File: config.mk
export PLATFORM = asap7
export DESIGN_NAME = sat_counter
export DESIGN_NICKNAME = d
export VERILOG_FILES = /design/src/rtl/sat_counter.sv
export SDC_FILE = /design/constraint.sdc
export NUM_CORES = 1
export LEC_CHECK = 0
export BUFFER_PORTS_ARGS = -buffer_cell BUFx2_ASAP7_75t_R
export CAP_MARGIN = 40
export CORE_AREA = 1.5 1.5 5.6 5.8
export CORNER = TC
export DETAILED_ROUTE_END_ITERATION = 16
export DIE_AREA = 0 0 7.1 7.3
export SYNTH_ARGS = -nofsm -noshare
export SYNTH_HDL_FRONTEND = slang
export SYNTH_SLANG_ARGS = --single-unit
File: constraint.sdc
# times in ps, capacitances in fF
create_clock -name clk -period 410 [get_ports clk]
set_clock_uncertainty 20 [all_clocks]
set_input_delay 20.5 -clock clk [delete_from_list [all_inputs] [get_ports clk]]
set_output_delay 20.5 -clock clk [all_outputs]
set_load 1 [all_outputs]
File: src/rtl/sat_counter.sv
// Saturating up-counter with synchronous clear taking priority over increment.
module sat_counter #(
    parameter int unsigned WIDTH = 4
) (
    input  logic             clk,
    input  logic             rst_n,
    input  logic             i_inc,
    input  logic             i_clr,
    output logic [WIDTH-1:0] o_cnt
);

    logic [WIDTH-1:0] r_cnt;

    always_ff @(posedge clk or negedge rst_n) begin
        if (!rst_n) begin
            r_cnt <= '0;
        end else if (i_clr) begin
            r_cnt <= '0;
        end else if (i_inc && (r_cnt != '1)) begin
            r_cnt <= r_cnt + WIDTH'(1);
        end
    end

    assign o_cnt = r_cnt;

endmodule

==> metrics.md, run 1 <==
| Metric | Value |
|---|---|
| Routed wl M3 | 27 um |
| Post-route cell area | 5.31 um^2 |
| Maximum frequency from static timing analysis | 5280 MHz |
| Post-detailed-placement half-perimeter wirelength | 53.2 um |
| Number of global-route vias before repair | 266 |
| Final-report max-slew violation count | 0 |
| Final Instance Count excl. Fillers | 70 |
| Endpoint required time on the critical path | 370 ps |
| Clock transition at the register clock pins on the worst setup and hold paths after CTS | 10 ps |
| Post-Synthesis Cells | 21 |
| Largest net degree at the start of global routing | 6 |
| Share of layout cells above drive strength 1 | 0.550 |
| Cell type group with the largest total delay on the critical path | flip-flops |
| TNS Setup | 0 ps |
| Worst-case vdd ir drop | 0.549 mV |
| Largest stage delay on the critical path | 78 ps |
| # H-tree levels | 1 |
| P_leak | 0.00315 uW |
| Die footprint | 51.8 um^2 |
| Io pins | 8 |
| Worst-skew pair later-pin latency | 34 ps |
| Status | completed |
| Total of hold buffers inserted after clock tree synthesis | 5 |
| Setup bufs post-CTS | 0 |
| Wire length of the first global-routing pass | 108 um |
| Core box area | 16.4 um^2 |
| Headroom to the max-slew limit | 0.818 |
| CTS Root Buffer Type | BUFx2_ASAP7_75t_R |
| Slew at the pin closest to its max-slew limit | 58.3 ps |
| Number of nets in the finished design | 46 |
| Routed M4 length | 10 um |
| Warnings from Yosys | 1 |
| Classification of the worst setup path | flop to output pin |
| Post-synthesis register bit count | 4 |
| # placed instances | 61 |
| Starting utilization of the core area | 0.191 |
| Routability-driven placement congestion ratio | 0.509 |
| Synthesized area per cell | 0.149 um^2 |
| Final Routed Wirelength | 63 um |
| Flip-flop count of the largest register, all copies and words added | 4 |
| Number of vias after detailed routing | 269 |
| Cells along the critical path | INVx4 > BUFx2 |
| Antenna diode count | 0 |
| Residual antenna-violating net count after detailed routing | 0 |
| Total number of clock tree sinks | 4 |
| Total global routing overflow | 0 |
| Total Routing Usage GR | 0.0184 |
| Unrepaired setup endpoints after global routing | no |
| Proportion of synthesized chip area in sequential cells | 0.484 |
| Number of detailed-route iterations in the first pass | 2 |
| M2 WL | 21 um |
| Data arrival time of the critical path | 149 ps |
| Final Core Density | 0.324 |
| Setup crit start kind | flop |
| Total placed instance area | 4.65 um^2 |
| Number of distinct library cells after synthesis | 13 |
| Number of DRC markers in iteration 0 | 4 |
| Die height | 7.30 um |
| Kind of path behind the tightest hold check | input pin to async pin |
| Critical path's slowest cell | DFFASRHQNx1_ASAP7_75t_R |
| Area Growth Syn to Fin | 69.3% |
| Number of failing setup endpoints in the final timing report | 0 |
| Number of cell rows | 15 |
| Post-synthesis instance area | 3.14 um^2 |
| Kind of end point of the critical path | output pin |
| Width of the die | 7.10 um |
| Buffer and inverter count on the worst path | 2 |
| Final hold violations | 0 |
| Maxcap violations | 0 |
| Maximum fanout along the worst path | 4 |
| Average detailed-routed wire length per instance | 0.900 um |
| Max Used Layer | M5 |
| Total chip power | 24.6 uW |
| TritonCTS clock tree | built |
| Detail-routed via count per cell | 3.84 |
| Pwr dens | 4640 mW/mm^2 |
| Input/output buffers | 7 |
| Total DRC errors in the routed layout | 0 |
| Post-CTS sizing | 0 |
| Final worst path period need | 189 ps |
| CTS Buf Count | 3 |
| Final worst path period share | 0.462 |
| Largest buffer count on any clock path | 2 |
-- kinds of logic (layout without fill, tap and decap cells) --
| logic type | count (synthesis) | count (layout) | synth area share |
|---|---|---|---|
| AO/OA/AOI/OAI | 6 | 6 | 0.265 |
| buffers and inverters | 6 | 22 | 0.112 |
| flip-flops | 4 | 4 | 0.484 |
| AND/OR/NAND/NOR | 4 | 4 | 0.126 |
| other | 1 | 4 | 0.0140 |
-- area by class of cell --
type                       count  area (um^2)
timing repair buffer          13        0.948
clock buffer                   3        0.219
sequential                     4         1.52
fill                          90         11.1
tap                           30        0.875
inverter                       6        0.350
tie                            4        0.175
multi-input combinational     10         1.22
-- placed cells by master, fill, tap and decap left out, types with 2 or more instances in the layout --
cell and count:
AOI211x1_ASAP7_75t_R 3, TIEHIx1_ASAP7_75t_R 4, INVx1_ASAP7_75t_R 2, INVx2_ASAP7_75t_R 3, DFFASRHQNx1_ASAP7_75t_R 4, BUFx2_ASAP7_75t_R 16
-- tightest hold or removal path, stage by stage --
cell               delay [ps]
BUFx2_ASAP7_75t_R          13
BUFx2_ASAP7_75t_R          15
BUFx2_ASAP7_75t_R          15
BUFx2_ASAP7_75t_R          21
-- routing by layer --
layer / track usage / vias up
M7: 0 / -
M6: 0 / 0
M5: 0.0170 / 0
M4: 0.0195 / 7
M3: 0.0284 / 18
M2: 0.0289 / 138
M1: - / 106
-- synthesized netlist by cell type, drive strengths merged --
library cell  instances  share of area
AO21                  1          0.028
AOI211                3           0.17
NOR2                  1          0.028
AND5                  1          0.037
DFFASRHQN             4           0.48
OR3                   1          0.028
OA21                  1          0.033
TIEHI                 1          0.014
OA211                 1          0.037
AND4                  1          0.033
INV                   6           0.11
-- metrics by stage --
stage,hold slack (ps),setup WS [ps]
floorplan,-20.7,230
global placement,-4.16,226
detailed placement,-4.35,227
CTS,0.719,219
global route,2.73,213
finish,4.15,221
-- final timing paths --
check,startpoint,end,slack [ps],cells after the start
worst max-delay path,o_cnt[0]$_DFFE_PN0P_,o_cnt[0],221,2
worst min-delay path,rst_n,o_cnt[2]$_DFFE_PN0P_,4,4
worst max register to register,o_cnt[0]$_DFFE_PN0P_,o_cnt[3]$_DFFE_PN0P_,225,3
worst min register to register,o_cnt[2]$_DFFE_PN0P_,o_cnt[2]$_DFFE_PN0P_,52,1
max in group asynchronous,rst_n,o_cnt[0]$_DFFE_PN0P_,349,4
min in group clk,i_clr,o_cnt[3]$_DFFE_PN0P_,9,4
-- report_power, final --
group	leakage, uW	switching, uW	internal, uW
combinational	0.00235	2.29	2.23
clock	0.000205	4.40	7.34
sequential	0.000595	0.657	7.70
total	0.00315	7.35	17.3
No activity file was read; power rests on OpenSTA's default activity.
==> run 2, diff against run 1 <==
- clock period: 410 -> 165 ps (I/O delays scaled with it)
==> metrics.md, run 2 (synthesized netlist as in run 1, its figures left out) <==
| Metric | Value |
|---|---|
| Area Growth Syn to Fin | 80.0% (was 69.3%) |
| Share of layout cells above drive strength 1 | 0.591 (was 0.550) |
| Final worst path period share | 1.09 |
| Number of cell rows | 15 (unchanged) |
| Core box area | 16.4 um^2 (unchanged) |
| Number of failing setup endpoints in the final timing report | 8 (was 0) |
| Residual antenna-violating net count after detailed routing | 0 (unchanged) |
| Total global routing overflow | 0 (unchanged) |
| Worst setup path startpoint | o_cnt[0]$_DFFE_PN0P_ (unchanged) |
| P_leak | 0.00368 uW (was 0.00315 uW) |
| Endpoint required time on the critical path | 161 ps (was 370 ps) |
| Worst-skew pair later-pin latency | 34 ps (about the same) |
| Worst-case vdd ir drop | 1.29 mV (was 0.549 mV) |
| Number of global-route vias before repair | 253 (was 266) |
| Total placed instance area | 4.83 um^2 (was 4.65 um^2) |
| Kind of path behind the tightest hold check | input pin to flop (was input pin to async pin) |
| Cell type group with the largest total delay on the critical path | flip-flops (unchanged) |
| Pwr dens | 11,100 mW/mm^2 (was 4640 mW/mm^2) |
| Instance count on the critical path | 3 (was 2) |
| Detail-routed via count per cell | 3.93 (was 3.84) |
| Maxcap violations | 0 (unchanged) |
| Number of cell instances on the worst register-to-register path | 3 (unchanged) |
| Kind of end point of the critical path | flop (was output pin) |
| Total number of clock tree sinks | 4 (unchanged) |
| Critical path's slowest cell | DFFASRHQNx1_ASAP7_75t_R (unchanged) |
| Number of detailed-route iterations in the first pass | 1 (was 2) |
| Number of vias after detailed routing | 291 (was 269) |
| TritonCTS clock tree | built (unchanged) |
| Slew at the pin closest to its max-slew limit | 48.8 ps (was 58.3 ps) |
| Post-route worst setup slack | -14.1 ps (was 221 ps) |
| Total Routing Usage GR | 0.0176 (was 0.0184) |
| Post-route cell area | 5.64 um^2 (was 5.31 um^2) |
| CTS Root Buffer Type | BUFx2_ASAP7_75t_R (unchanged) |
| Cells along the critical path | INVx4 > AND4x1 > OA21x2 (was INVx4 > BUFx2) |
| CTS Buf Count | 3 (unchanged) |
| # H-tree levels | 1 (unchanged) |
| Die footprint | 51.8 um^2 (unchanged) |
| Setup crit start kind | flop (unchanged) |
| Width of the die | 7.10 um (unchanged) |
| Data arrival time of the critical path | 175 ps (was 149 ps) |
| Routability-driven placement congestion ratio | 0.457 (was 0.509) |
| Die height | 7.30 um (unchanged) |
| Largest net degree at the start of global routing | 6 (unchanged) |
| Final-report max-slew violation count | 0 (unchanged) |
| # placed instances | 63 (was 61) |
| Final worst path period need | 179 ps |
| Final Routed Wirelength | 65 um (was 63 um) |
| Maximum fanout along the worst path | 4 (unchanged) |
| Sequential Area | 1.52 um^2 (unchanged) |
| Post-detailed-placement half-perimeter wirelength | 52.7 um (was 53.2 um) |
| Worst min-delay path startpoint | i_inc |
| Classification of the worst setup path | flop to flop (was flop to output pin) |
| Input/output buffers | 7 (unchanged) |
| Final hold violations | 0 (unchanged) |
| Buffer and inverter count on the worst path | 1 (was 2) |
| Largest buffer count on any clock path | 2 (unchanged) |
| Antenna diode count | 0 (unchanged) |
| Violations in the final reports | setup timing |
| Launch point of the worst reg-to-reg path | o_cnt[0]$_DFFE_PN0P_ (unchanged) |
| Total DRC errors in the routed layout | 0 (unchanged) |
| Commonest non-fill, non-tap cell in the layout | BUFx2_ASAP7_75t_R (unchanged) |
| Io pins | 8 (unchanged) |
| Cell count of the worst hold path | 4 |
| TNS Setup | -51.8 ps (was 0 ps) |
| Status | finished, violations left (was completed) |
| Final Core Density | 0.344 (was 0.324) |
| Multi-input gate area in the final layout | 1.22 um^2 (unchanged) |
| # fillers | 94 (was 90) |
| Clock transition at the register clock pins on the worst setup and hold paths after CTS | 9 ps (was 10 ps) |
| Number of DRC markers in iteration 0 | 0 (was 4) |
| Starting utilization of the core area | 0.191 (unchanged) |
| Flip-flop count of the largest register, all copies and words added | 4 (unchanged) |
| Number of nets in the finished design | 50 (was 46) |
| Average detailed-routed wire length per instance | 0.878 um (was 0.900 um) |
| Headroom to the max-slew limit | 0.848 (was 0.818) |
| Wire length of the first global-routing pass | 106 um (was 108 um) |
| Leading cell types in the layout, fill and taps excluded | BUFx2_ASAP7_75t_R, DFFASRHQNx1_ASAP7_75t_R, TIEHIx1_ASAP7_75t_R (was BUFx2_ASAP7_75t_R, DFFASRHQNx1_ASAP7_75t_R, TIEHIx1_ASAP7_75t_R, INVx2_ASAP7_75t_R, AOI211x1_ASAP7_75t_R) |
| Unrepaired setup endpoints after global routing | yes (was no) |
| Largest stage delay on the critical path | 73 ps (was 78 ps) |
| Final Instance Count excl. Fillers | 74 (was 70) |
| Maximum frequency from static timing analysis | 5580 MHz |
==> run 2: final timing paths <==
| check | end | slack [ps] |
|---|---|---|
| max | o_cnt[3]$_DFFE_PN0P_ | -14 |
| max in group asynchronous | o_cnt[3]$_DFFE_PN0P_ | 101 |
| min | o_cnt[0]$_DFFE_PN0P_ | 7 |
| min reg2reg | o_cnt[2]$_DFFE_PN0P_ | 63 |
| min in group asynchronous | o_cnt[0]$_DFFE_PN0P_ | 8 |
| max reg2reg | o_cnt[3]$_DFFE_PN0P_ | -14 |
==> run 2: metal layers <==
layer / track usage / wire length (um)
M2: 0.0394 / 33
M3: 0.0233 / 23
M4: 0.0130 / 6
M5: 0.0127 / 2
M6: 0 / 0
M7: 0 / 0
==> run 2: worst reg2reg max path, delay by kind of cell (launching register included) <==
family                 cells  stage delay [ps]
and+or+nand+nor            1               30
DFF                        1               73
AOI/OAI and AO/OA          1               22
buffers and inverters      1               16
==> run 2: stage by stage <==
stage	total power, uW	hold WS (ps)	setup slack [ps]
after floorplan	25.9	-32.9	-14.8
after global placement	31.1	-16.9	-11.8
after detailed placement	31.1	-16.9	-11.9
after CTS	63.1	6.99	-13.3
after global routing	65.6	7.41	-15.7
final	62.8	7.34	-14.1
==> run 2: final cells by class <==
| cell class | count | area share |
|---|---|---|
| Tap cell | 30 | 0.155 |
| Multi-Input combinational cell | 10 | 0.217 |
| Sequential cell | 4 | 0.269 |
| Clock buffer | 3 | 0.0388 |
| Tie cell | 4 | 0.0310 |
| Inverter | 6 | 0.0620 |
| Timing Repair Buffer | 17 | 0.227 |
==> run 2: what timing repair did <==
| item | CTS | global route |
|---|---|---|
| pin swaps | 2 | 1 |
| endpoints found under the hold margin | 7 | 0 |
| resized for setup | 1 | 0 |
| setup buffers | 0 | 0 |
| endpoints found under the setup margin | 8 | 8 |
| gates cloned | 0 | 0 |
| hold buffers | 8 | 0 |
==> run 2: power breakdown <==
part           leakage (uW)  total (uW)  switching, uW  internal (uW)
Clock              0.000205        28.7           10.5           18.2
Sequential         0.000595        20.5           1.36           19.1
Combinational       0.00288        13.5           6.54           7.00
